`src/rtl/debug_core_bridge.sv`:
```
// debug_core_bridge
//   Core-clock stage behind the JTAG debug module. It converts DM halt/resume
//   requests and abstract register accesses into the core's debug handshake:
//   haltreq/resumereq plus GPR/CSR index, write strobes and read-data capture.
//   Register accesses are only forwarded while the core is halted. Every other
//   request gets an error response, so the DM never hangs.
//
//   Ports
//     clk, rst_n                     core clock, asynchronous active-low reset
//     dm_halt_req_i                  level: DM wants the core halted
//     dm_resume_req_i                pulse: resume a halted core
//     dm_req_valid_i/ready_o         abstract register request handshake
//     dm_req_we_i/regno_i/wdata_i    request contents
//     dm_resp_valid_o/err_o/rdata_o  one-cycle response per accepted request
//     halted_o, halt_timeout_o       status back to the DM (timeout is sticky)
//     core_haltreq_o/resumereq_o     run-control requests to the core
//     core_halted_i                  core halted acknowledge
//     core_gprwr_o/csrwr_o           register write strobes
//     core_index_o, core_wdata_o     register index and write data
//     core_gprrdata_i/csrrdata_i     read data, valid one clock after the index
module debug_core_bridge #(
    parameter int DATA_BITS    = 32,
    parameter int REGNO_BITS   = 16,
    parameter int HALT_TIMEOUT = 255
) (
    input  logic                  clk,
    input  logic                  rst_n,
    input  logic                  dm_halt_req_i,
    input  logic                  dm_resume_req_i,
    input  logic                  dm_req_valid_i,
    output logic                  dm_req_ready_o,
    input  logic                  dm_req_we_i,
    input  logic [REGNO_BITS-1:0] dm_req_regno_i,
    input  logic [DATA_BITS-1:0]  dm_req_wdata_i,
    output logic                  dm_resp_valid_o,
    output logic                  dm_resp_err_o,
    output logic [DATA_BITS-1:0]  dm_resp_rdata_o,
    output logic                  halted_o,
    output logic                  halt_timeout_o,
    output logic                  core_haltreq_o,
    output logic                  core_resumereq_o,
    input  logic                  core_halted_i,
    output logic                  core_gprwr_o,
    output logic                  core_csrwr_o,
    output logic [11:0]           core_index_o,
    output logic [DATA_BITS-1:0]  core_wdata_o,
    input  logic [DATA_BITS-1:0]  core_gprrdata_i,
    input  logic [DATA_BITS-1:0]  core_csrrdata_i
);

    typedef enum logic [2:0] {
        ST_RUN         = 3'd0,
        ST_HALT_WAIT   = 3'd1,
        ST_HALTED      = 3'd2,
        ST_ACCESS      = 3'd3,
        ST_READ_WAIT   = 3'd4,
        ST_RESUME_WAIT = 3'd5
    } state_e;

    localparam logic [REGNO_BITS-1:0] GPR_BASE    = REGNO_BITS'(16'h1000);
    localparam logic [7:0]            TIMEOUT_CNT = 8'(HALT_TIMEOUT);

    // GPR window is GPR_BASE .. GPR_BASE+31 (x0..x31).
    function automatic logic is_gpr(input logic [REGNO_BITS-1:0] regno);
        is_gpr = (regno[REGNO_BITS-1:5] == GPR_BASE[REGNO_BITS-1:5]);
    endfunction

    // CSR window is 0x000 .. 0xFFF.
    function automatic logic is_csr(input logic [REGNO_BITS-1:0] regno);
        is_csr = (regno[REGNO_BITS-1:12] == '0);
    endfunction

    function automatic logic [7:0] sat_inc(input logic [7:0] cnt);
        if (cnt == 8'hFF) begin
            sat_inc = cnt;
        end else begin
            sat_inc = cnt + 8'd1;
        end
    endfunction

    state_e                 state_r;
    logic [7:0]             cnt_r;
    logic                   we_r;
    logic                   gpr_sel_r;
    logic                   ready_r;
    logic                   resp_valid_r;
    logic                   resp_err_r;
    logic [DATA_BITS-1:0]   resp_rdata_r;
    logic                   halted_r;
    logic                   timeout_r;
    logic                   haltreq_r;
    logic                   resumereq_r;
    logic                   gprwr_r;
    logic                   csrwr_r;
    logic [11:0]            index_r;
    logic [DATA_BITS-1:0]   wdata_r;

    logic                   req_accept_s;
    logic                   regno_gpr_s;
    logic                   regno_ok_s;

    assign req_accept_s = dm_req_valid_i && ready_r;
    assign regno_gpr_s  = is_gpr(dm_req_regno_i);
    assign regno_ok_s   = regno_gpr_s || is_csr(dm_req_regno_i);

    // Run-control / register-access FSM with all DM- and core-facing outputs.
    always_ff @(posedge clk or negedge rst_n) begin
        if (!rst_n) begin
            state_r      <= ST_RUN;
            cnt_r        <= 8'd0;
            we_r         <= 1'b0;
            gpr_sel_r    <= 1'b0;
            ready_r      <= 1'b0;
            resp_valid_r <= 1'b0;
            resp_err_r   <= 1'b0;
            resp_rdata_r <= '0;
            halted_r     <= 1'b0;
            timeout_r    <= 1'b0;
            haltreq_r    <= 1'b0;
            resumereq_r  <= 1'b0;
            gprwr_r      <= 1'b0;
            csrwr_r      <= 1'b0;
            index_r      <= 12'd0;
            wdata_r      <= '0;
        end else begin
            // Pulses default low. The counter only survives while a wait state
            // is held, which clears it on every state entry. Ready is high
            // except on the way into the busy states.
            cnt_r        <= 8'd0;
            ready_r      <= 1'b1;
            resp_valid_r <= 1'b0;
            resp_err_r   <= 1'b0;
            resp_rdata_r <= '0;
            gprwr_r      <= 1'b0;
            csrwr_r      <= 1'b0;

            case (state_r)
                ST_RUN: begin
                    if (req_accept_s) begin
                        resp_valid_r <= 1'b1;
                        resp_err_r   <= 1'b1;
                    end else begin
                        resp_valid_r <= 1'b0;
                    end
                    if (dm_halt_req_i) begin
                        state_r   <= ST_HALT_WAIT;
                        haltreq_r <= 1'b1;
                    end else begin
                        state_r   <= ST_RUN;
                    end
                end

                ST_HALT_WAIT: begin
                    if (req_accept_s) begin
                        resp_valid_r <= 1'b1;
                        resp_err_r   <= 1'b1;
                    end else begin
                        resp_valid_r <= 1'b0;
                    end
                    // An acknowledged halt wins over a dropped halt request.
                    if (core_halted_i) begin
                        state_r  <= ST_HALTED;
                        halted_r <= 1'b1;
                    end else if (!dm_halt_req_i) begin
                        state_r   <= ST_RUN;
                        haltreq_r <= 1'b0;
                    end else begin
                        cnt_r <= sat_inc(cnt_r);
                        if (sat_inc(cnt_r) == TIMEOUT_CNT) begin
                            timeout_r <= 1'b1;
                        end else begin
                            timeout_r <= timeout_r;
                        end
                    end
                end

                ST_HALTED: begin
                    // A request in the same cycle as resume wins; the resume
                    // is dropped and the DM has to retry it.
                    if (req_accept_s) begin
                        if (regno_ok_s) begin
                            state_r   <= ST_ACCESS;
                            ready_r   <= 1'b0;
                            we_r      <= dm_req_we_i;
                            gpr_sel_r <= regno_gpr_s;
                            wdata_r   <= dm_req_wdata_i;
                            gprwr_r   <= dm_req_we_i && regno_gpr_s;
                            csrwr_r   <= dm_req_we_i && !regno_gpr_s;
                            if (regno_gpr_s) begin
                                index_r <= {7'd0, dm_req_regno_i[4:0]};
                            end else begin
                                index_r <= dm_req_regno_i[11:0];
                            end
                        end else begin
                            resp_valid_r <= 1'b1;
                            resp_err_r   <= 1'b1;
                        end
                    end else if (dm_resume_req_i) begin
                        state_r     <= ST_RESUME_WAIT;
                        ready_r     <= 1'b0;
                        haltreq_r   <= 1'b0;
                        resumereq_r <= 1'b1;
                    end else begin
                        state_r <= ST_HALTED;
                    end
                end

                ST_ACCESS: begin
                    if (we_r) begin
                        resp_valid_r <= 1'b1;
                        state_r      <= ST_HALTED;
                    end else begin
                        ready_r <= 1'b0;
                        state_r <= ST_READ_WAIT;
                    end
                end

                ST_READ_WAIT: begin
                    resp_valid_r <= 1'b1;
                    state_r      <= ST_HALTED;
                    if (gpr_sel_r) begin
                        resp_rdata_r <= core_gprrdata_i;
                    end else begin
                        resp_rdata_r <= core_csrrdata_i;
                    end
                end

                ST_RESUME_WAIT: begin
                    if (!core_halted_i) begin
                        state_r     <= ST_RUN;
                        resumereq_r <= 1'b0;
                        halted_r    <= 1'b0;
                    end else if (sat_inc(cnt_r) == TIMEOUT_CNT) begin
                        // Core never left halt: give up and stay halted so
                        // the DM can inspect state or retry the resume.
                        timeout_r   <= 1'b1;
                        resumereq_r <= 1'b0;
                        haltreq_r   <= 1'b1;
                        state_r     <= ST_HALTED;
                    end else begin
                        ready_r <= 1'b0;
                        cnt_r   <= sat_inc(cnt_r);
                    end
                end

                default: begin
                    state_r     <= ST_RUN;
                    haltreq_r   <= 1'b0;
                    resumereq_r <= 1'b0;
                    halted_r    <= 1'b0;
                end
            endcase
        end
    end

    assign dm_req_ready_o   = ready_r;
    assign dm_resp_valid_o  = resp_valid_r;
    assign dm_resp_err_o    = resp_err_r;
    assign dm_resp_rdata_o  = resp_rdata_r;
    assign halted_o         = halted_r;
    assign halt_timeout_o   = timeout_r;
    assign core_haltreq_o   = haltreq_r;
    assign core_resumereq_o = resumereq_r;
    assign core_gprwr_o     = gprwr_r;
    assign core_csrwr_o     = csrwr_r;
    assign core_index_o     = index_r;
    assign core_wdata_o     = wdata_r;

endmodule

```
`config.mk`:
```
export PLATFORM = asap7
export DESIGN_NAME = debug_core_bridge
export DESIGN_NICKNAME = d
export VERILOG_FILES = /design/src/rtl/debug_core_bridge.sv
export SDC_FILE = /design/constraint.sdc
export NUM_CORES = 1
export LEC_CHECK = 0
export ABC_AREA = 0
export ABC_CLOCK_PERIOD_IN_PS = 763
export BUFFER_PORTS_ARGS = -buffer_cell BUFx2_ASAP7_75t_R
export CAP_MARGIN = 20
export CORE_UTILIZATION = 39
export CORNER = WC
export CTS_CLUSTER_SIZE = 25
export DETAILED_ROUTE_END_ITERATION = 8
export GPL_TIMING_DRIVEN = 0
export PLACE_DENSITY = 0.76
export SETUP_SLACK_MARGIN = 40.0
export SYNTH_ARGS = -nofsm -noshare
export SYNTH_HDL_FRONTEND = slang
export SYNTH_SLANG_ARGS = --single-unit
```
`constraint.sdc`:
```
# times in ps, capacitances in fF
create_clock -name clk -period 763 [get_ports clk]
set_input_delay 228.9 -clock clk [delete_from_list [all_inputs] [get_ports clk]]
set_output_delay 228.9 -clock clk [all_outputs]
set_load 0.5 [all_outputs]
```
==> results of run 1 <==
registers in the layout (all words and copies together) (netlist names), 3 cells and up:
register         cells
core_wdata_o        32
core_index_o        12
cnt_r                8
state_r              3
dm_resp_rdata_o     32
routing by layer:
metal | global-route usage (%) | up-vias | part of all wire (%)
M5 | 3.47 | 0 | 5.9
M1 | - | 2160 | -
M2 | 18.6 | 2819 | 37
M3 | 14.6 | 376 | 43
M6 | 0 | 0 | 0
M4 | 4.11 | 102 | 15
M7 | 0 | - | 0
final cells by class:
cell class	instances	area [um^2]	share of cell area (%)
tap	100	2.92	3.01
tie	98	4.29	4.42
multi-input combinational	298	28.2	29.0
clock inverter	4	0.598	0.616
buffer	25	2.58	2.66
sequential	98	37.1	38.3
timing repair buffer	206	15.7	16.2
clock buffer	12	1.37	1.41
inverter	96	4.23	4.36
power breakdown:
group / total [mW] / internal [mW] / switching, mW / leakage [nW]
Clock: 0.0689 / 0.0280 / 0.0408 / 29.8
Sequential: 0.171 / 0.149 / 0.0214 / 229
Combinational: 0.187 / 0.110 / 0.0768 / 795
Total: 0.427 / 0.287 / 0.139 / 1050
cells in the final DEF (no fill, tap or decap), drive strengths merged:
cell,synthesis,final
AND2,72,72
AND4,3,3
AO32,3,3
AO22,1,1
AOI211,3,3
AO21,99,99
AOI21,2,2
OR4,9,9
TIEHI,1,98
OA22,1,1
NOR3,1,1
AND3,10,10
XOR2,3,3
OR3,7,7
NOR2,50,50
OA21,16,16
OA211,2,2
OAI21,4,4
DFFASRHQN,98,98
CKINVDC,0,1
AO222,1,1
BUF,25,243
OR2,7,7
INV,96,99
NAND2,2,2
OR5,2,2
worst max-delay path: cells and delay by family (launching register included):
kind	cells	cell delay [ps]
buffers and inverters	2	78
DFF	1	113
stage by stage:
| stage | std cells | hold slack (ps) |
|---|---|---|
| 2_1_floorplan | 615 | 96.9 |
| 3_3_place_gp | 918 | 98.5 |
| 3_5_place_dp | 921 | 102 |
| 4_1_cts | 937 | 101 |
| 5_1_grt | 937 | 104 |
| 6_report | 937 | 100 |
logic make-up (layout without fill, tap and decap cells):
| kind of cell | after synthesis | count (layout) |
|---|---|---|
| buffers and inverters | 121 | 343 |
| AND/OR/NAND/NOR | 163 | 163 |
| XOR/XNOR | 3 | 3 |
| flip-flops | 98 | 98 |
| other | 1 | 98 |
| AO/OA/AOI/OAI | 132 | 132 |
worst max-delay path by stage:
stage                              start         endpoint  slack [ps]  depth (start not counted)
after global routing      dm_req_ready_o   dm_req_ready_o         226                          2
after CTS                 dm_req_ready_o   dm_req_ready_o         240                          2
after floorplan           dm_req_valid_i  core_wdata_o[0]         229                          6
after global placement    dm_req_valid_i             we_r         167                          7
after detailed placement  dm_req_valid_i  core_wdata_o[0]         167                          7
final                     dm_req_ready_o   dm_req_ready_o         246                          2
==> results.toml, run 1 <==
[status]
status = "finished clean"

[route]
drt_pass1_iterations = 3
wl_m3_um = 692
wire_per_inst_um = 1.72
postRouteAntennaNets = 0
via_per_inst = 5.82
drt-m2-wl_um = 590
wl_m4_um = 235
wl_um = 1620
drt-initial-drc-count = 112
drc = 0
dr_total_vias = 5457

[synthesis]
netlist.top_cell.by_area = "DFFASRHQNx1"
synthDominantCellAreaShare_pct = 51.5
synth.yosys.seq_area_share_pct = 51.5
synth_comb_area_leader = "simple AND/OR/NAND/NOR gates"
synth-simple-area-share_pct = 20.5
yosysUniqueCellTypes = 32
ys.flop_type = "DFFASRHQNx1"
synth_xor_area_share_pct = 0.667
syn_inst = 518
synth_compound_area_share_pct = 17.8
synth_adder_area_share_pct = 0
synth_area_leaders = "DFFASRHQNx1 (51%), AO21x1 (9.3%), AND2x2 (8.7%)"
synth.most_common_cell = "DFFASRHQNx1"
ys_ff_latch = 98
avgSynthCellArea_um2 = 0.139
yosysWarnings = 1
synth_common_cells = "DFFASRHQNx1 (98), INVx1 (94), AO21x1 (77), AND2x2 (72), NOR2x1 (49)"
async_flop_share_pct = 100
synth_area_um2 = 72.2

[sta]
final_hold_viol_count = 0
setup_tns_ps = 0
timing.final.crit_share_pct = 67.7
setup_violations = 0
tightest_slew_ps = 124
final.setup_skew_ps = 6.84
fmax_mhz = 1930
period_needed_ps = 517
slew_viol_final = 0
worst_slack_ps = 246
rsz0062_at_grt = "false"
relSlewSlack_pct = 61.3

[placement]
dpl_worst_slack_ps = 167
dpl.hpwl_um = 1310
port-buffer-count = 203
place_area_um2 = 95.1
gp_congestion = 0.545

[global_route]
grt_max_degree = 28
grt_overflow = 0
grt_pass1_wl_um = 2550
grtUsageTotal_pct = 8.20
first_global_vias = 5202

[worst_setup_path]
r2r_slack_ps = 305
critPathArrivalTime_ps = 288
start_kind = "flip-flop"
worst-r2r-cell-count = 6
critPathKind = "reg -> out"
slowest_delay_ps = 113
r2r-end = "core_wdata_o[2]"
crit_fanout = 4
critPathSlowestCell = "DFFASRHQNx1"
timing.rr.start = "state_r[2]"
crit_path_cell_trace = "INVx1 > BUFx2"
end_kind = "output pin"
cp.required_ps = 534

[clock_tree]
cts_max_path_buffers = 2
cts_setup_buffers = 0
cts_resized = 0
clk_latency_ps = 97
cts_tree = "built"
cts_buffers = 9
holdBufCountCts = 0
clock_tree.root_cell = "BUFx4"
cts.clk_slew.worst_paths_ps = 43
numClockSinks = 98
cts_max_level = 3

[layout]
stdcell_area_um2 = 97.0
syn2layout_area_growth_pct = 34.4
antenna_cells = 0
num-nets-final = 951
final_core_util_pct = 53.0
drive_gt1_share_pct = 44.9
fillers = 998

[power]
cellPowerDensity_nw_per_um2 = 4400
power_uw = 427
ir_drop_v = 0.00125
p_leak_nw = 1050

[floorplan]
die_y_um = 15.6
coreArea_um2 = 183
die_w_um = 15.6
start_util_pct = 39.4
fp-row-count = 50
io_pins = 204
die_area_um2 = 243

[min_path]
hp-start = "halt_timeout_o"
hold_end = "halt_timeout_o"
hold_path.class = "reg -> reg"
hold_depth = 2

[flow_run]
maxCapViolations = 0
Note: power is estimated with default switching activity, not from simulation.
==> run 2, diff against run 1 <==
Settings changed: ABC_CLOCK_PERIOD_IN_PS 763 to 500.
Clock period 763 ps to 500 ps, I/O delays scaled along.
==> run 2 against run 1 <==
Compared with the run above:
- sequential share of layout area fell by 0.063 points
- count of clock-buffer cells in the layout is the same
- cell area grew 0.17%
- sequential cell count unchanged
- register-to-register slack worse by 250 ps
- combinational power rose by 53%
- clock skew grew 0.13 ps
- power increased by 53%
- via count fell by 0.49%
- clock power grew 52%
- core utilization rose by 0.088 points
- die area unchanged
==> results.toml, run 2 (same netlist as run 1, synthesis figures left out) <==
[clock_tree]
clk_latency_ps = 96
clock_tree.root_cell = "BUFx4"
numClockSinks = 98
holdBufCountCts = 0
cts.clk_slew.worst_paths_ps = 43
cts_tree = "built"
cts_max_level = 3
cts_buffers = 9
cts_max_path_buffers = 2

[worst_setup_path]
crit_start = "cnt_r[0]"
worst-r2r-cell-count = 7
start_kind = "flip-flop"
critPathSlowestCell = "DFFASRHQNx1"
end_kind = "flip-flop"
slowest_delay_ps = 131
critPathBufInv = 2
crit_family = "compound AO/OA/AOI/OAI gates"
critPathKind = "reg -> reg"
critPathArrivalTime_ps = 534
crit_path_cell_trace = "OR4x1 > BUFx6f > OA22x2 > AOI211x1 > NAND2x2 > AO32x1 > BUFx3"
r2r_slack_ps = 58
crit_fanout = 10
cp.required_ps = 592
r2r-end = "cnt_r[7]"
timing.rr.start = "cnt_r[0]"

[route]
postRouteAntennaNets = 0
drt_pass1_iterations = 4
drc = 0
wl_um = 1620
drt-initial-drc-count = 106
dr_total_vias = 5430
via_per_inst = 5.78
wire_per_inst_um = 1.72

[global_route]
first_global_vias = 5202
grt_overflow = 0
grtUsageTotal_pct = 8.20
grt_max_degree = 28
grt_pass1_wl_um = 2550

[floorplan]
start_util_pct = 39.4
die_w_um = 15.6
die_area_um2 = 243
fp-row-count = 50
io_pins = 204
coreArea_um2 = 183
die_y_um = 15.6

[layout]
stdcell_area_um2 = 97.2
drive_gt1_share_pct = 45.2
final_core_util_pct = 53.1
layout.cells.non_filler = 939
num-nets-final = 953
layout_commonest_cell = "BUFx2"
layout_common_cells = "BUFx2 (218), DFFASRHQNx1 (98), TIEHIx1 (98), INVx1 (94), AO21x1 (77)"
antenna_cells = 0
syn2layout_area_growth_pct = 34.7

[power]
ir_drop_v = 0.00191
cellPowerDensity_nw_per_um2 = 6710
p_leak_nw = 1060

[sta]
final.setup_skew_ps = 6.97
slew_viol_final = 0
setup_tns_ps = 0
period_needed_ps = 442
final_hold_viol_count = 0
relSlewSlack_pct = 62.2
tightest_slew_ps = 121
timing.final.crit_share_pct = 88.3
rsz0062_at_grt = "false"
fmax_mhz = 2260
setup_violations = 0
whs_ps = 61.6

[placement]
place_area_um2 = 95.1
dpl.hpwl_um = 1310
gp_congestion = 0.545
port-buffer-count = 203
dp.cells = 921

[min_path]
hold_path.class = "in -> async"

[status]
status = "finished clean"

[flow_run]
maxCapViolations = 0
## run 2: changes by cell type in the layout (fill, tap and decap cells not counted)
| cell | delta |
|---|---|
| BUFx2 | +2 |
| OR5x1 | -1 |
| OR5x2 | +1 |
## run 2: per-stage QoR
stage / power (mW) / setup WS (ps)
after floorplan: 0.459 / 45.3
after global placement: 0.549 / -17.1
after detailed placement: 0.553 / -17.3
after CTS: 0.657 / 42.3
after global routing: 0.681 / 42.4
final: 0.652 / 58.4
## run 2: power breakdown
part / switching (mW) / leakage (nW) / total, mW / internal (mW)
Combinational: 0.118 / 798 / 0.287 / 0.169
Clock: 0.0622 / 29.8 / 0.105 / 0.0428
Sequential: 0.0323 / 229 / 0.260 / 0.228
## run 2: worst max-delay path by stage
stage / cells after the start / endpoint / slack (ps)
global route: 2 / dm_req_ready_o / 42
detailed placement: 7 / core_wdata_o[0] / -17
finish: 7 / cnt_r[7] / 58
floorplan: 6 / core_wdata_o[0] / 45
global placement: 7 / we_r / -17
CTS: 6 / core_wdata_o[2] / 42
## run 2: worst register-to-register path: stages, from the launching register on
cell,delay (ps)
DFFASRHQNx1,131
OR4x1,74
BUFx6f,36
OA22x2,42
AOI211x1,37
NAND2x2,37
AO32x1,54
BUFx3,27
## run 2: area by class of cell
cell class	count	area [um^2]
Sequential cell	98	37.1
Tie cell	98	4.29
Tap cell	100	2.92
Buffer	25	2.58
Clock inverter	4	0.598
Inverter	96	4.23
Clock buffer	12	1.37
Multi-Input combinational cell	298	28.2
Fill cell	999	85.8
Timing Repair Buffer	208	15.9
## run 2: timing repair
action / in CTS / in global routing
setup endpoints to repair: 0 / 10
resized for setup: 0 / 1
setup buffers: 0 / 2
hold endpoints to repair: 0 / 0
## run 2: metal layers
metal  wire length (um)  vias up  part of all wire [%]  global-route usage, %
M7                    0        -                     0                      0
M6                    0        0                     0                      0
M5                   94        0                   5.8                   3.47
M4                  237      100                    15                   4.11
M3                  694      364                    43                   14.6
M2                  588     2802                    36                   18.6
M1                    -     2164                     -                      -
==> run 3, diff against run 2 <==
Settings changed: CORE_UTILIZATION 39 to 51, PLACE_DENSITY 0.76 to 0.92.
==> run 3 against run 2 <==
Compared with the run above:
- first-iteration DRC count rose by 88%
- core utilization rose by 17 points
- critical path depth fell by 1
- combinational power barely moved
- via count rose by 2.2%
- routed wire length fell by 2.2%
- maximum frequency fell by 1.5%
- global-route usage rose by 1.9 points
- power fell by 1.8%
- critical endpoint is now core_index_o[8]
==> results.toml, run 3 (same netlist as run 1, synthesis figures left out) <==
[route]
drt-initial-drc-count = 199
wl_m3_um = 733
wl_um = 1580
wire_per_inst_um = 1.72
drt_pass1_iterations = 4
via_per_inst = 6.03
postRouteAntennaNets = 0
drc = 0
wl_m4_um = 215
dr_total_vias = 5551
drt-m2-wl_um = 531
highest_layer = "M6"

[floorplan]
die_y_um = 13.9
coreArea_um2 = 137
die_w_um = 13.9
fp-row-count = 43
io_pins = 204
die_area_um2 = 193
start_util_pct = 52.6

[power]
ir_drop_v = 0.00329
cellPowerDensity_nw_per_um2 = 6670
p_leak_nw = 1040

[clock_tree]
cts_max_level = 3
cts.clk_slew.worst_paths_ps = 41
clk_latency_ps = 95
cts_max_path_buffers = 2
numClockSinks = 98
cts_buffers = 9
clock_tree.root_cell = "BUFx4"
cts_tree = "built"

[status]
status = "finished clean"

[placement]
dpl.hpwl_um = 1300
dp.cells = 906
port-buffer-count = 203
dpl_worst_slack_ps = -18.9
gp_congestion = 0.572

[worst_setup_path]
r2r-end = "core_index_o[8]"
start_kind = "flip-flop"
timing.rr.start = "state_r[2]"
critPathKind = "reg -> reg"
end_kind = "flip-flop"
worst-r2r-cell-count = 6
cp.required_ps = 565
critPathArrivalTime_ps = 513
crit_fanout = 10
r2r_slack_ps = 52

[sta]
timing.final.crit_share_pct = 89.7
relSlewSlack_pct = 62.9
final.setup_skew_ps = 7.66
setup_tns_ps = 0
final_hold_viol_count = 0
worst_slack_ps = 51.6
tightest_slew_ps = 119
period_needed_ps = 448
setup_violations = 0
slew_viol_final = 0
whs_ps = 60.7
rsz0062_at_grt = "false"
fmax_mhz = 2230

[global_route]
grt_pass1_wl_um = 2500
grt_overflow = 0
first_global_vias = 5196
grtUsageTotal_pct = 10.1
grt_max_degree = 39

[layout]
antenna_cells = 0
layout_commonest_cell = "BUFx2"
num-nets-final = 952
drive_gt1_share_pct = 44.8
layout_common_cells = "BUFx2 (218), DFFASRHQNx1 (98), TIEHIx1 (98), INVx1 (94), AO21x1 (77)"
fillers = 707
layout.cells.non_filler = 921
syn2layout_area_growth_pct = 32.9

[min_path]
hold_path.class = "in -> async"

[flow_run]
maxCapViolations = 0
-- run 3: changes by cell type in the layout (fill, tap and decap cells not counted) --
| cell | change |
|---|---|
| CKINVDCx5p33 | -1 |
| BUFx12f | -1 |
| INVx4 | -1 |
| INVx5 | +1 |
| BUFx8 | -1 |
| INVx6 | -1 |
| OR5x1 | +1 |
| OR5x2 | -1 |
-- run 3: metal layers --
| layer | GRT usage, % | vias to the layer above |
|---|---|---|
| M1 | - | 2159 |
| M2 | 22.2 | 2861 |
| M3 | 19.6 | 414 |
| M4 | 3.71 | 113 |
| M5 | 4.67 | 4 |
| M6 | 0 | 0 |
| M7 | 0 | - |
-- run 3: worst max-delay path by stage --
stage	startpoint	endpoint	slack [ps]
3_5_place_dp	dm_req_valid_i	core_wdata_o[1]	-19
2_1_floorplan	dm_req_valid_i	core_wdata_o[0]	45
3_3_place_gp	dm_req_valid_i	core_index_o[8]	-19
5_1_grt	state_r[2]	core_index_o[8]	40
6_report	state_r[2]	core_index_o[8]	52
4_1_cts	state_r[2]	core_index_o[8]	41
-- run 3: area by class of cell --
cell class	count	area (um^2)	share of cell area [%]
multi-input cells	298	28.2	29.4
clock inverters	2	0.175	0.182
clock buffers	11	1.20	1.25
inverters	96	4.23	4.41
well taps	86	2.51	2.61
repair buffers	207	15.6	16.3
plain buffers	25	2.58	2.69
flip-flops and latches	98	37.1	38.7
tie cells	98	4.29	4.47
-- run 3: through the flow --
step / area, um^2 / power [mW] / utilization, %
global route: 95.9 / 0.666 / 69.9
global placement: 93.7 / 0.547 / 68.3
CTS: 95.8 / 0.641 / 69.7
floorplan: 76.4 / 0.459 / -
finish: 95.9 / 0.640 / 69.9
detailed placement: 94.4 / 0.553 / 68.7
-- run 3: what timing repair did --
action / 4_1_cts / 5_1_grt
gates resized for setup: 0 / 0
hold buffers: 0 / 0
endpoints found under the setup margin: 0 / 9
setup buffers: 0 / 2
-- run 3: power by group --
part	total [mW]	leakage, nW	switching, mW	internal, mW
Clock	0.0907	22.9	0.0554	0.0352
Combinational	0.288	792	0.119	0.168
Sequential	0.261	229	0.0329	0.228
Total	0.640	1040	0.208	0.431
-- run 3: worst max-delay path: stages (launching register included) --
cell,delay [ps]
DFFASRHQNx1,109
INVx2,36
OR5x1,95
NOR3x2,58
BUFx12f,48
BUFx6f,33
AO21x2,33
